[src/rtl/rng_arbiter_pkg.sv]
// Shared definitions for the RNG arbiter: default widths, requester
// indices, FSM state encoding and a pointer-width helper.
package rng_arbiter_pkg;

   localparam int RNG_W_DEF  = 96;
   localparam int NREQ_DEF   = 3;

   // Requester slots on the arbiter
   localparam int REQ_KGEN   = 0;
   localparam int REQ_CGEN   = 1;
   localparam int REQ_RESEED = 2;

   typedef enum logic [1:0] {
      ST_IDLE    = 2'd0,
      ST_ISSUE   = 2'd1,
      ST_WAIT    = 2'd2,
      ST_DELIVER = 2'd3
   } state_t;

   // Round-robin pointer width; never zero so NREQ=1 still elaborates
   function automatic int ptr_width(input int n);
      return (n > 1) ? $clog2(n) : 1;
   endfunction

endpackage

[src/rtl/rng_arbiter_if.sv]
// Bundle between the key-generation controllers / RNG core and the arbiter.
//
// Handshake: a requester holds req[i] (with its seed_mode/lock/seed stable)
// until it sees ack[i]; ack is a single-cycle completion pulse and rdata is
// valid only in that cycle. Towards the RNG, rng_start is a single-cycle
// pulse qualified by rng_in_mod/rng_seed; the RNG answers with one
// rng_finish pulse carrying rng_data. There is no back-pressure on either
// side beyond the arbiter's own serialisation.
interface rng_arbiter_if
   import rng_arbiter_pkg::*;
#(
   parameter int NREQ  = NREQ_DEF,
   parameter int RNG_W = RNG_W_DEF
) ();

   logic [NREQ-1:0]       req;
   logic [NREQ-1:0]       req_seed_mode;
   logic [NREQ-1:0]       req_lock;
   logic [NREQ*RNG_W-1:0] req_seed;
   logic [NREQ-1:0]       grant;
   logic [NREQ-1:0]       ack;
   logic [RNG_W-1:0]      rdata;
   logic                  tmo_err;
   logic                  busy;
   logic                  rng_start;
   logic                  rng_in_mod;
   logic [RNG_W-1:0]      rng_seed;
   logic [RNG_W-1:0]      rng_data;
   logic                  rng_finish;

   // Environment side: requesters plus the RNG core
   modport master (
      output req, req_seed_mode, req_lock, req_seed, rng_data, rng_finish,
      input  grant, ack, rdata, tmo_err, busy, rng_start, rng_in_mod, rng_seed
   );

   // Arbiter side
   modport slave (
      input  req, req_seed_mode, req_lock, req_seed, rng_data, rng_finish,
      output grant, ack, rdata, tmo_err, busy, rng_start, rng_in_mod, rng_seed
   );

endinterface

[src/rtl/rng_arbiter_rr_pick.sv]
// Combinational round-robin picker: first requester at or after ptr,
// wrapping, returned one-hot together with a found flag.
module rr_pick
   import rng_arbiter_pkg::*;
#(
   parameter int NREQ = NREQ_DEF,
   parameter int PW   = ptr_width(NREQ)
) (
   input  logic [NREQ-1:0] i_req,
   input  logic [PW-1:0]   i_ptr,
   output logic [NREQ-1:0] o_pick,
   output logic            o_found
);

   // Scan offsets 0..NREQ-1 from the pointer; first hit wins
   always_comb begin
      o_pick  = '0;
      o_found = 1'b0;
      for (int off = 0; off < NREQ; off++) begin
         for (int i = 0; i < NREQ; i++) begin
            if (!o_found && (i == ((int'(i_ptr) + off) % NREQ)) && i_req[i]) begin
               o_pick[i] = 1'b1;
               o_found   = 1'b1;
            end
         end
      end
   end

endmodule

[src/rtl/rng_arbiter.sv]
// Owns the RNG control port and serialises draw / seed-load requests from
// the generation controllers with round-robin fairness, locked bursts and
// a watchdog that abandons draws the RNG never finishes.
module rng_arbiter
   import rng_arbiter_pkg::*;
#(
   parameter  int NREQ  = NREQ_DEF,
   parameter  int RNG_W = RNG_W_DEF,
   parameter  int TMO   = 1023,
   localparam int PW    = ptr_width(NREQ),
   localparam int CW    = $clog2(TMO + 1)
) (
   input  logic      clk,
   input  logic      rst_b,
   rng_arbiter_if.slave bus,
   output state_t    o_state,
   output logic [PW-1:0] o_ptr
);

   state_t             r_state;
   logic [PW-1:0]      r_ptr;
   logic [PW-1:0]      r_gidx;
   logic [NREQ-1:0]    r_grant;
   logic [NREQ-1:0]    r_ack;
   logic [RNG_W-1:0]   r_rdata;
   logic               r_tmo_err;
   logic               r_busy;
   logic               r_rng_start;
   logic               r_rng_in_mod;
   logic [RNG_W-1:0]   r_rng_seed;
   logic [CW-1:0]      r_cnt;

   logic [NREQ-1:0]    w_pick;
   logic               w_found;
   logic [PW-1:0]      w_pick_idx;
   logic [PW-1:0]      w_issue_idx;
   logic               w_issue_mode;
   logic [RNG_W-1:0]   w_issue_seed;
   logic [PW-1:0]      w_next_ptr;
   logic               w_keep;

   rr_pick #(.NREQ(NREQ), .PW(PW)) u_pick (
      .i_req   (bus.req),
      .i_ptr   (r_ptr),
      .o_pick  (w_pick),
      .o_found (w_found)
   );

   // One-hot pick to binary index
   always_comb begin
      w_pick_idx = '0;
      for (int i = 0; i < NREQ; i++) begin
         if (w_pick[i]) w_pick_idx = PW'(i);
      end
   end

   // Mode and seed of the requester about to be issued (new pick or burst owner)
   always_comb begin
      w_issue_idx  = (r_state == ST_IDLE) ? w_pick_idx : r_gidx;
      w_issue_mode = 1'b0;
      w_issue_seed = '0;
      for (int i = 0; i < NREQ; i++) begin
         if (PW'(i) == w_issue_idx) begin
            w_issue_mode = bus.req_seed_mode[i];
            w_issue_seed = bus.req_seed[i*RNG_W +: RNG_W];
         end
      end
      if (!w_issue_mode) w_issue_seed = '0;
   end

   // Burst continuation test and pointer advance past the current owner
   always_comb begin
      w_keep = 1'b0;
      for (int i = 0; i < NREQ; i++) begin
         if (PW'(i) == r_gidx) w_keep = bus.req_lock[i] && bus.req[i];
      end
      w_next_ptr = (int'(r_gidx) >= NREQ - 1) ? '0 : r_gidx + PW'(1);
   end

   // Arbitration FSM; every output is a register set on the transition
   always_ff @(posedge clk or negedge rst_b) begin
      if (!rst_b) begin
         r_state      <= ST_IDLE;
         r_ptr        <= '0;
         r_gidx       <= '0;
         r_grant      <= '0;
         r_ack        <= '0;
         r_rdata      <= '0;
         r_tmo_err    <= 1'b0;
         r_busy       <= 1'b0;
         r_rng_start  <= 1'b0;
         r_rng_in_mod <= 1'b0;
         r_rng_seed   <= '0;
         r_cnt        <= '0;
      end else begin
         r_ack        <= '0;
         r_rng_start  <= 1'b0;
         r_rng_in_mod <= 1'b0;
         r_rng_seed   <= '0;
         case (r_state)
            ST_IDLE: begin
               if (w_found) begin
                  r_grant      <= w_pick;
                  r_gidx       <= w_pick_idx;
                  r_busy       <= 1'b1;
                  r_rng_start  <= 1'b1;
                  r_rng_in_mod <= w_issue_mode;
                  r_rng_seed   <= w_issue_seed;
                  r_state      <= ST_ISSUE;
               end
            end
            ST_ISSUE: begin
               // rng_finish seen here belongs to nobody and is dropped
               r_cnt   <= '0;
               r_state <= ST_WAIT;
            end
            ST_WAIT: begin
               if (bus.rng_finish) begin
                  r_rdata <= bus.rng_data;
                  r_ack   <= r_grant;
                  r_state <= ST_DELIVER;
               end else if (r_cnt == CW'(TMO)) begin
                  r_tmo_err <= 1'b1;
                  r_grant   <= '0;
                  r_busy    <= 1'b0;
                  r_ptr     <= w_next_ptr;
                  r_state   <= ST_IDLE;
               end else begin
                  r_cnt <= r_cnt + CW'(1);
               end
            end
            ST_DELIVER: begin
               if (w_keep) begin
                  r_rng_start  <= 1'b1;
                  r_rng_in_mod <= w_issue_mode;
                  r_rng_seed   <= w_issue_seed;
                  r_state      <= ST_ISSUE;
               end else begin
                  r_grant <= '0;
                  r_busy  <= 1'b0;
                  r_ptr   <= w_next_ptr;
                  r_state <= ST_IDLE;
               end
            end
            default: r_state <= ST_IDLE;
         endcase
      end
   end

   assign bus.grant      = r_grant;
   assign bus.ack        = r_ack;
   assign bus.rdata      = r_rdata;
   assign bus.tmo_err    = r_tmo_err;
   assign bus.busy       = r_busy;
   assign bus.rng_start  = r_rng_start;
   assign bus.rng_in_mod = r_rng_in_mod;
   assign bus.rng_seed   = r_rng_seed;
   assign o_state        = r_state;
   assign o_ptr          = r_ptr;

endmodule
[src/flat_wrapper.sv]
// flat-port wrapper written by rule: the top's interface ports become plain ports
module rng_arbiter_flat import rng_arbiter_pkg::*;
#(
   parameter  int NREQ  = NREQ_DEF,
   parameter  int RNG_W = RNG_W_DEF,
   parameter  int TMO   = 1023,
   localparam int PW    = ptr_width(NREQ),
   localparam int CW    = $clog2(TMO + 1)
)
  (clk, rst_b, o_state, o_ptr, bus_req, bus_req_seed_mode, bus_req_lock, bus_req_seed, bus_rng_data, bus_rng_finish, bus_grant, bus_ack, bus_rdata, bus_tmo_err, bus_busy, bus_rng_start, bus_rng_in_mod, bus_rng_seed);
  rng_arbiter_if #(.NREQ(NREQ), .RNG_W(RNG_W)) bus_i ();
  input  logic clk;
  input  logic rst_b;
  output state_t o_state;
  output logic [PW-1:0] o_ptr;
  input wire logic [$bits(bus_i.req)-1:0] bus_req;
  input wire logic [$bits(bus_i.req_seed_mode)-1:0] bus_req_seed_mode;
  input wire logic [$bits(bus_i.req_lock)-1:0] bus_req_lock;
  input wire logic [$bits(bus_i.req_seed)-1:0] bus_req_seed;
  input wire logic [$bits(bus_i.rng_data)-1:0] bus_rng_data;
  input wire logic [$bits(bus_i.rng_finish)-1:0] bus_rng_finish;
  output wire logic [$bits(bus_i.grant)-1:0] bus_grant;
  output wire logic [$bits(bus_i.ack)-1:0] bus_ack;
  output wire logic [$bits(bus_i.rdata)-1:0] bus_rdata;
  output wire logic [$bits(bus_i.tmo_err)-1:0] bus_tmo_err;
  output wire logic [$bits(bus_i.busy)-1:0] bus_busy;
  output wire logic [$bits(bus_i.rng_start)-1:0] bus_rng_start;
  output wire logic [$bits(bus_i.rng_in_mod)-1:0] bus_rng_in_mod;
  output wire logic [$bits(bus_i.rng_seed)-1:0] bus_rng_seed;
  assign bus_i.req = bus_req;
  assign bus_i.req_seed_mode = bus_req_seed_mode;
  assign bus_i.req_lock = bus_req_lock;
  assign bus_i.req_seed = bus_req_seed;
  assign bus_i.rng_data = bus_rng_data;
  assign bus_i.rng_finish = bus_rng_finish;
  assign bus_grant = bus_i.grant;
  assign bus_ack = bus_i.ack;
  assign bus_rdata = bus_i.rdata;
  assign bus_tmo_err = bus_i.tmo_err;
  assign bus_busy = bus_i.busy;
  assign bus_rng_start = bus_i.rng_start;
  assign bus_rng_in_mod = bus_i.rng_in_mod;
  assign bus_rng_seed = bus_i.rng_seed;
  rng_arbiter #(.NREQ(NREQ), .RNG_W(RNG_W), .TMO(TMO)) u_core (.clk(clk), .rst_b(rst_b), .bus(bus_i), .o_state(o_state), .o_ptr(o_ptr));
endmodule
[config.mk]
export PLATFORM = ihp-sg13g2
export DESIGN_NAME = rng_arbiter_flat
export DESIGN_NICKNAME = d
export VERILOG_FILES = /design/src/rtl/rng_arbiter_pkg.sv /design/src/rtl/rng_arbiter_if.sv /design/src/rtl/rng_arbiter_rr_pick.sv /design/src/rtl/rng_arbiter.sv /design/src/flat_wrapper.sv
export SDC_FILE = /design/constraint.sdc
export NUM_CORES = 1
export LEC_CHECK = 0
export ABC_AREA = 1
export ABC_CLOCK_PERIOD_IN_PS = 2700
export BUFFER_PORTS_ARGS = -buffer_cell sg13g2_buf_2
export CORE_MARGIN = 30
export CORE_UTILIZATION = 52
export CTS_BUF_LIST = sg13g2_buf_8
export CTS_CLUSTER_DIAMETER = 120
export DETAILED_ROUTE_END_ITERATION = 8
export PLACE_DENSITY = 0.95
export SYNTH_ARGS = -nofsm -noshare
export SYNTH_HDL_FRONTEND = slang
export SYNTH_SLANG_ARGS = --single-unit
[constraint.sdc]
create_clock -name clk -period 2.7 [get_ports clk]
set_input_delay 0.54 -clock clk [delete_from_list [all_inputs] [get_ports clk]]
set_output_delay 0.54 -clock clk [all_outputs]
set_load 0.02 [all_outputs]
==> results.md, run 1 <==
- Final #Nets: 2150
- PD cells: 592 nW/µm²
- Worst-skew pair later-pin latency: 0.27 ns
- Clock root buffer: buf_8
- CTS tree: done
- IO Pins: 602
- Minimum clock period: 2.16 ns
- Slew HR: 86.3%
- # rows: 50
- CP Max Fanout: 8
- Slew @ Worst Pin: 0.344 ns
- Area Growth Syn to Fin: 35.9%
- Postcts setup bufs: 0
- Number of global-route vias before repair: 11334
- Startpoint types: input pin
- Detailed Routing Iterations Pass 1: 5
- Worst min path class: register to register
- Hold slack final: 0.288 ns
- CORE AREA: 36000 µm²
- Mapped Cells: 1024
- Global-route wire length before repair: 97200 µm
- Initial antenna violation count: 0
- Reg clk slew, reported paths: 0.03 ns
- Max-fanout violation count: 0
- Final slew viol count: 0
- Ys Warns: 1
- Worst reg2reg startpoint: u_core.o_ptr[0]
- Setup crit start: bus_req[2]
- Chip height: 251 µm
- Critical Path RT: 2.85 ns
- CTS-repair resized insts: 0
- HPWL after DPL: 60500 µm
- Reg2reg path depth: 12
- Internal cell power: 9980 µW
- GRT Total Usage: 14.3%
- Sw Ratio: 34.6%
- Drt via density: 6.41
- Reg-to-Reg End: u_core.bus.rng_seed[15]
- CTS H-Tree Depth: 2
- GR Overflow Total: 0
- Commonest non-fill, non-tap cell in the layout: buf_2
- Max VDD drop: 9.17 mV
- Critical Path End Type: register
- Multi-input gate area: 7250 µm²
- Largest net degree at the start of global routing: 9
- Arr. time, crit path: 2.31 ns
- Routed wire length per instance: 40.8 µm
- Worst setup path endpoint: u_core.bus.rng_seed[15]
- Fmax: 464 MHz
- Routability cong.: 0.670
- Design area: 25800 µm²
- Die Span X: 251 µm
- I/O Buffers: 601
- Register Area: 10700 µm²
- Critical path class: input pin to register
- Leak: 0.856 µW
- Syn Area/Cell: 18.5 µm²
- Synthesized net count: 1420
- RSZ-0062 raised after global routing: no
- Register area share after synthesis: 56.3%
- Initial Util: 52.7%
- Comb power frac: 45.1%
- Flops & latches, synth: 218
- Antenna cells: 0
- Vias: 11235
- Total Wirelength: 71600 µm
- Cts bufs inserted: 33
- Max cap viols: 0
- Synth cell types: 23
- Clock Power Share: 11.0%
- TAP cells: 0
- Final Hold Vio Count: 0
- Post-CTS Hold Fix Bufs: 0
- Most frequent cells in the layout: buf_2, nand3_1, dfrbpq_1, buf_1, nor2b_1
- Die Area: 63000 µm²
- R2R setup slack: 0.63 ns
- Post-placement cell area: 25000 µm²
- Sequential share of power: 43.8%
- Clock sinks: 218
- Post-route DRC violation count: 0
- Drt first-iter violations: 1145
- Layout cell share with drive strength beyond 1: 37.7%
- FILL cells: 1510
- Final Power: 15300 µW
- Status: finished, final reports clean
- Switching Power: 5290 µW
- Fin Setup TNS: 0 ns
- Final worst-path cycle share: 79.9%
- Post-route ant nets: 0
- Synth Cell Area: 19000 µm²
- Clk buf depth: 3
- Fin util: 71.6%
- Final setup fails: 0
- Clk_skew: 0.0129 ns
-- logic make-up after synthesis --
logic type / Yosys count / synth area share [%]
simple gates: 562 / 27.7
mux: 96 / 9.18
flops: 218 / 56.3
buf+inv: 121 / 5.50
xor+xnor: 1 / 0.0765
compound gates: 26 / 1.26
-- critical path, cell delays in order --
cell and delay, ns:
buf_2 0.09, nand3_1 0.18, nand3_1 0.11, nor2_1 0.06
a21oi_1 0.29, inv_2 0.22, nand3_1 0.09, nand3_1 0.07
nand2_1 0.13, buf_1 0.23, buf_1 0.22, nor2b_1 0.08
-- worst min path at each step --
stage | start | endpoint | cells after the start
floorplan | u_core.r_cnt[4] | u_core.r_cnt[4] | 2
global placement | u_core.r_cnt[4] | u_core.r_cnt[4] | 2
detailed placement | u_core.bus.tmo_err | u_core.bus.tmo_err | 1
CTS | u_core.bus.tmo_err | u_core.bus.tmo_err | 1
global route | u_core.r_cnt[8] | u_core.r_cnt[8] | 2
finish | u_core.bus.tmo_err | u_core.bus.tmo_err | 1
-- synthesized netlist by cell type --
cell type | instances | share of area (%)
a21o_1 | 1 | 0.067
a21oi_1 | 12 | 0.57
and2_1 | 1 | 0.048
buf_1 | 56 | 2.1
buf_2 | 34 | 1.6
buf_4 | 3 | 0.23
buf_8 | 7 | 0.87
dfrbpq_1 | 218 | 56
inv_1 | 18 | 0.52
inv_2 | 3 | 0.11
mux2_1 | 96 | 9.2
nand2_1 | 27 | 1.0
nand2_2 | 7 | 0.40
nand2b_1 | 2 | 0.096
nand3_1 | 303 | 14
nand4_1 | 103 | 5.9
nor2_1 | 10 | 0.38
nor2_2 | 1 | 0.057
nor2b_1 | 104 | 5.0
nor2b_2 | 3 | 0.20
nor3_2 | 1 | 0.086
o21ai_1 | 13 | 0.62
xnor2_1 | 1 | 0.077
-- metrics by stage --
stage,setup WS (ns),std cells
after global placement,0.301,1719
after global routing,0.321,1753
after floorplan,0.940,1024
final,0.543,1753
after detailed placement,0.208,1719
after CTS,0.492,1753
-- state kept, by name, summed over array words and instances (netlist names) --
| signal | count |
|---|---|
| u_core.r_gidx | 2 |
| u_core.bus.rng_seed | 96 |
| u_core.bus.rng_in_mod | 1 |
| u_core.bus.ack | 3 |
| u_core.bus.busy | 1 |
| u_core.o_state | 2 |
| u_core.bus.rdata | 96 |
| u_core.bus.rng_start | 1 |
| u_core.bus.grant | 3 |
| u_core.bus.tmo_err | 1 |
| u_core.o_ptr | 2 |
| u_core.r_cnt | 10 |
-- power groups by stage --
stage	clock network [µW]	registers, µW	logic, µW
final	1690	6690	6890
after global placement	0	6620	6500
after detailed placement	0	6700	6700
after floorplan	0	7330	3420
after global routing	1790	6760	7330
after CTS	1680	6680	6780
-- layer usage --
metal   vias up  wire length [µm]  global-route usage (%)
Metal1     5303                 -                       -
Metal2     5319             32300                    32.2
Metal3      602             35400                    24.5
Metal4       11              3900                    1.17
Metal5        -                43                       0
-- final cells by class --
cell class | count | share of cell area [%]
flip-flops and latches | 218 | 41.4
multi-input cells | 685 | 28.1
repair buffers | 795 | 26.9
clock buffers | 33 | 3.02
inverters | 21 | 0.465
clock inverters | 1 | 0.0704
Note: power is estimated with default switching activity, not from simulation.
==> run 2, diff against run 1 <==
- ABC_CLOCK_PERIOD_IN_PS: 2700 -> 1800
- CORE_UTILIZATION: 52 -> 43
- PLACE_DENSITY: 0.95 -> 0.89
- clock period: 2.7 -> 1.8 ns (I/O delays scaled with it)
==> run 2 against run 1 <==
Largest cell class unchanged; largest power group unchanged; clock skew down 0.0038 ns; core utilization decreased by 9.6 points; final cell count rose by 3.3%; via count rose by 0.61%; register-to-register slack lost 0.53 ns; wire length rose by 2.1%; hold slack worse by 0.0046 ns; critical path depth grew 4; global-route usage is 1.8 points lower; clock-buffer cell count did not move.
==> results.md, run 2 (same netlist as run 1, synthesis figures left out) <==
- CTS H-Tree Depth: 2 (unchanged)
- Critical Path End Type: register
- Hold slack final: 0.283 ns (-0.00456 ns)
- Reg clk slew, reported paths: 0.03 ns (about the same)
- Total Wirelength: 73100 µm (+2.1%)
- Post-route DRC violation count: 0 (unchanged)
- Fmax: 588 MHz
- Drt first-iter violations: 1052 (-8.1%)
- Critical path class: register to register
- Drt via density: 6.25 (-2.6%)
- Hold Crit Depth: 1 (unchanged)
- GRT Total Usage: 12.5% (-1.8 points)
- Final worst-path cycle share: 94.5%
- I/O Buffers: 601 (unchanged)
- Initial antenna violation count: 0 (unchanged)
- R2R setup slack: 0.1 ns (-0.53 ns)
- Detailed Routing Iterations Pass 1: 5 (unchanged)
- Max-fanout violation count: 0 (unchanged)
- Reg-to-Reg End: u_core.bus.rng_seed[13]
- Number of global-route vias before repair: 11277 (-0.50%)
- Max cap viols: 0 (unchanged)
- Chip height: 270 µm (+7.6%)
- Fin util: 61.9% (-9.6 points)
- CORE AREA: 43600 µm² (+21%)
- Most frequent cells in the layout: buf_2, nand3_1, dfrbpq_1, buf_1, nor2b_1
- TAP cells: 0 (unchanged)
- Cts bufs inserted: 33 (unchanged)
- Antenna cells: 0 (unchanged)
- Hold path startpoint: u_core.bus.tmo_err
- Post-route ant nets: 0 (unchanged)
- CTS tree: done
- Commonest non-fill, non-tap cell in the layout: buf_2
- IO Pins: 602 (unchanged)
- Routability cong.: 0.686 (+2.5%)
- Post-CTS Hold Fix Bufs: 0 (unchanged)
- Worst-skew pair later-pin latency: 0.26 ns (about the same)
- Final Hold Vio Count: 0 (unchanged)
- Vias: 11304 (+0.61%)
- Clock sinks: 218 (unchanged)
- Worst reg2reg startpoint: u_core.o_ptr[1]
- Max VDD drop: 10.1 mV (+11%)
- Die Span X: 270 µm (+7.6%)
- Final slew viol count: 0 (unchanged)
- Status: finished, final reports clean
- Slew @ Worst Pin: 0.281 ns (-0.0631 ns)
- Fin Setup TNS: 0 ns (unchanged)
- # rows: 55 (+10%)
- HPWL after DPL: 62100 µm (+2.8%)
- Minimum clock period: 1.70 ns
- Hold EP: u_core.bus.tmo_err
- Clk buf depth: 3 (unchanged)
- Critical Path RT: 1.95 ns (-0.90 ns)
- GR Overflow Total: 0 (unchanged)
- Arr. time, crit path: 1.85 ns (-0.46 ns)
- PD cells: 903 nW/µm² (+52%)
- Final #Nets: 2206 (+2.6%)
- CP Max Fanout: 8 (unchanged)
- Leak: 1.27 µW (+48%)
- Clock root buffer: buf_8
- Initial Util: 43.5% (-9.2 points)
- Largest net degree at the start of global routing: 9 (unchanged)
- Routed wire length per instance: 40.4 µm (-1.1%)
- Layout cell share with drive strength beyond 1: 42.0% (+4.3 points)
- Area Growth Syn to Fin: 42.4%
- Clk_skew: 0.00907 ns (-0.00379 ns)
- Global-route wire length before repair: 99200 µm (+2.1%)
- Worst min path class: register to register
- Startpoint types: register
- Slew HR: 88.8% (+2.5 points)
- Die Area: 72900 µm² (+16%)
- Final setup fails: 0 (unchanged)
- Reg2reg path depth: 16 (+4)
- FILL cells: 2104 (+39%)
[run 2: timing repair]
action | CTS | global route
setup buffers | 0 | 5
endpoints found under the setup margin | 0 | 98
resized for setup | 0 | 17
[run 2: critical path: stages, from the launching register on]
cell and delay (ns):
dfrbpq_2 0.20, inv_2 0.04, nand2_2 0.06, nand2_1 0.06, nand2_1 0.07, nor3_2 0.11, nand3_1 0.11, nand3_1 0.10
buf_8 0.10, nand2_2 0.11, buf_2 0.12, buf_8 0.09, buf_1 0.09, buf_8 0.09, nand3_1 0.04, nand3_1 0.12
nor2b_1 0.10
[run 2: worst max path at each step]
stage	from	to	slack, ns	depth (start not counted)
2_1_floorplan	bus_req[2]	u_core.bus.rng_seed[66]	0.22	16
3_3_place_gp	bus_req[2]	u_core.bus.rng_seed[15]	-0.07	14
3_5_place_dp	bus_req[1]	u_core.bus.rng_seed[51]	-0.11	15
6_report	u_core.o_ptr[1]	u_core.bus.rng_seed[13]	0.1	16
4_1_cts	u_core.o_ptr[1]	u_core.bus.rng_seed[51]	0.01	16
5_1_grt	u_core.o_ptr[1]	u_core.bus.rng_seed[14]	-0.006	16
[run 2: routing by layer]
layer	track usage [%]	wire length [µm]	vias to the layer above
Metal5	0.0474	166	-
Metal3	21.1	35000	570
Metal1	-	-	5420
Metal4	0.680	3620	16
Metal2	28.9	34300	5298
[run 2: area by class of cell]
cell class              instances  area, µm²  area share [%]
clock buffers                  33        778            2.88
clock inverters                 2       16.3          0.0605
inverters                      21        120           0.443
multi-input cells             685       7260            26.9
flip-flops and latches        218      10700            39.6
repair buffers                851       8150            30.2
[run 2: power breakdown]
part / total (µW) / internal, µW / switching (µW)
registers: 10000 / 9350 / 672
clock network: 2520 / 1360 / 1160
logic: 11800 / 5510 / 6330
[run 2: per-stage QoR]
stage / total power, µW / area [µm²] / setup WS [ns] / std cells
after global placement: 21200 / 26100 / -0.0707 / 1770
after detailed placement: 21600 / 26100 / -0.111 / 1770
after global routing: 25400 / 27000 / -0.00581 / 1810
after floorplan: 16100 / 19000 / 0.220 / 1024
final: 24400 / 27000 / 0.0986 / 1810
after CTS: 24200 / 26900 / 0.0145 / 1805
==> run 3, diff against run 2 <==
- CORE_MARGIN: 30 -> 18
- CTS_BUF_LIST: sg13g2_buf_8 -> sg13g2_buf_16
==> run 3 against run 2 <==
Core utilization up 2.1 points; final area up 3.4%; hold slack better by 0.0069 ns; clock skew down 0.0022 ns; register-to-register slack worse by 0.02 ns; sequential power about the same; non-clock buffer count up 22; first-iteration DRC count down 8.4%; worst setup slack worse by 0.023 ns.
==> results.md, run 3 (same netlist as run 1, synthesis figures left out) <==
- Final Hold Vio Count: 0 (unchanged)
- Post-Layout Cell Count: 1831 (+1.2%)
- Total Wirelength: 64200 µm (-12%)
- CORE AREA: 43600 µm² (unchanged)
- Post-placement cell area: 26200 µm² (+0.16%)
- HPWL after DPL: 53000 µm (-15%)
- CTS H-Tree Depth: 2 (unchanged)
- Slew HR: 89.3% (+0.55 points)
- GRT Total Usage: 13.3% (+0.81 points)
- Worst min path class: register to register
- Routability cong.: 0.655 (-4.5%)
- Commonest non-fill, non-tap cell in the layout: buf_2
- Drt first-iter violations: 964 (-8.4%)
- Routed wire length per instance: 35.1 µm (-13%)
- GR Layer Usage Metal4: 0.466% (-0.21 points)
- Minimum clock period: 1.72 ns (+0.0235 ns)
- GR Overflow Total: 0 (unchanged)
- Design area: 27900 µm² (+3.4%)
- RSZ-0062 raised after global routing: yes
- Number of global-route vias before repair: 11283 (+0.053%)
- CP Max Fanout: 8 (unchanged)
- Leak: 1.24 µW (-2.6%)
- Antenna cells: 0 (unchanged)
- Global-route wire length before repair: 91600 µm (-7.6%)
- CTS tree: done
- Worst-skew pair later-pin latency: 0.24 ns (-0.02 ns)
- Critical Path RT: 1.91 ns (-0.04 ns)
- Clk buf depth: 3 (unchanged)
- Final setup fails: 0 (unchanged)
- I/O Buffers: 601 (unchanged)
- Die Span X: 246 µm (-8.9%)
- Metal2 Usage GRT: 31.7% (+2.8 points)
- Most frequent cells in the layout: buf_2, nand3_1, dfrbpq_1, buf_1, nand4_1
- Chip height: 246 µm (-8.9%)
- Die Area: 60500 µm² (-17%)
- Largest net degree at the start of global routing: 9 (unchanged)
- Cts bufs inserted: 33 (unchanged)
- Max-fanout violation count: 0 (unchanged)
- Post-route ant nets: 0 (unchanged)
- IO Pins: 602 (unchanged)
- Critical path class: register to register
- Fmax: 580 MHz (-1.4%)
- Vias: 11222 (-0.73%)
- Clk_skew: 0.00688 ns (-0.00219 ns)
- PD cells: 926 nW/µm² (+2.6%)
- Initial antenna violation count: 0 (unchanged)
- Clock sinks: 218 (unchanged)
- TAP cells: 0 (unchanged)
- Inst Count DP: 1789 (+1.1%)
- Final worst-path cycle share: 95.8% (+1.3 points)
- Hold slack final: 0.290 ns (+0.00693 ns)
- Critical Path End Type: register
- Detailed Routing Iterations Pass 1: 5 (unchanged)
- Final slew viol count: 0 (unchanged)
- Max cap viols: 0 (unchanged)
- Max VDD drop: 18.1 mV (+79%)
- # rows: 55 (unchanged)
- Slew @ Worst Pin: 0.267 ns (-0.0137 ns)
- Arr. time, crit path: 1.84 ns (about the same)
- Metal3 Track Usage GR: 22.1% (+0.96 points)
- Startpoint types: register
- Drt via density: 6.13 (-1.9%)
- Status: finished, final reports clean
- Initial Util: 43.5% (unchanged)
- Final #Nets: 2228 (+1.0%)
- Post-route DRC violation count: 0 (unchanged)
- Clock root buffer: buf_16
- Layer with the highest usage: Metal2
- Area Growth Syn to Fin: 47.3%
- Layout cell share with drive strength beyond 1: 42.0% (-0.045 points)
- Reg clk slew, reported paths: 0.02 ns (about the same)
- Final Power: 25900 µW (+6.1%)
[run 3: worst paths after layout]
check	start	end	slack [ns]	cells after the start
worst max-delay path	u_core.o_ptr[1]	u_core.bus.rng_seed[33]	0.08	14
worst min register to register	u_core.r_cnt[4]	u_core.r_cnt[4]	0.29	2
max in group asynchronous	rst_b	u_core.bus.rdata[11]	0.81	4
min in group asynchronous	rst_b	u_core.bus.rng_seed[82]	0.40	1
worst max register to register	u_core.o_ptr[1]	u_core.bus.rng_seed[33]	0.08	14
worst min-delay path	u_core.r_cnt[4]	u_core.r_cnt[4]	0.29	2
[run 3: power by group]
group,switching [µW],total (µW),internal (µW)
logic,6100,11700,5580
clock network,1380,4130,2750
registers,696,10100,9370
[run 3: layout make-up]
cell class                 count  area [µm²]
multi-input combinational    685        7290
clock buffer                  34        1540
timing repair buffer         873        8300
sequential                   218       10700
inverter                      21         122
fill                        2041       15700
[run 3: stage by stage]
stage | utilization, % | setup slack, ns | TNS (ns)
floorplan | - | 0.220 | 0
global route | 64.1 | -0.0630 | -1.96
global placement | 59.9 | -0.242 | -15.16
detailed placement | 60.0 | -0.380 | -23.60
finish | 64.1 | 0.0751 | 0
CTS | 63.6 | -0.000546 | -0.000546
[run 3: what timing repair did]
| item | in CTS | in global routing |
|---|---|---|
| gates resized for setup | 6 | 40 |
| setup endpoints to repair | 95 | 96 |
| setup buffers | 4 | 7 |
| pin swaps | 2 | 9 |
| hold buffers | 0 | 0 |
[run 3: critical path, stage by stage, from the launching register on]
cell      delay, ns
dfrbpq_2       0.20
inv_2          0.04
nand2_2        0.08
nand2_2        0.05
nand2_2        0.05
nor3_2         0.11
nand3_1        0.12
nand3_1        0.12
buf_8          0.10
buf_8          0.08
buf_1          0.16
buf_2          0.17
nand4_1        0.11
nand3_1        0.07
nor2b_1        0.12
[run 3: layer usage]
| metal | share of wire, % | wire length [µm] |
|---|---|---|
| Metal5 | 0.084 | 54 |
| Metal4 | 4.3 | 2770 |
| Metal3 | 47 | 30300 |
| Metal2 | 48 | 31100 |
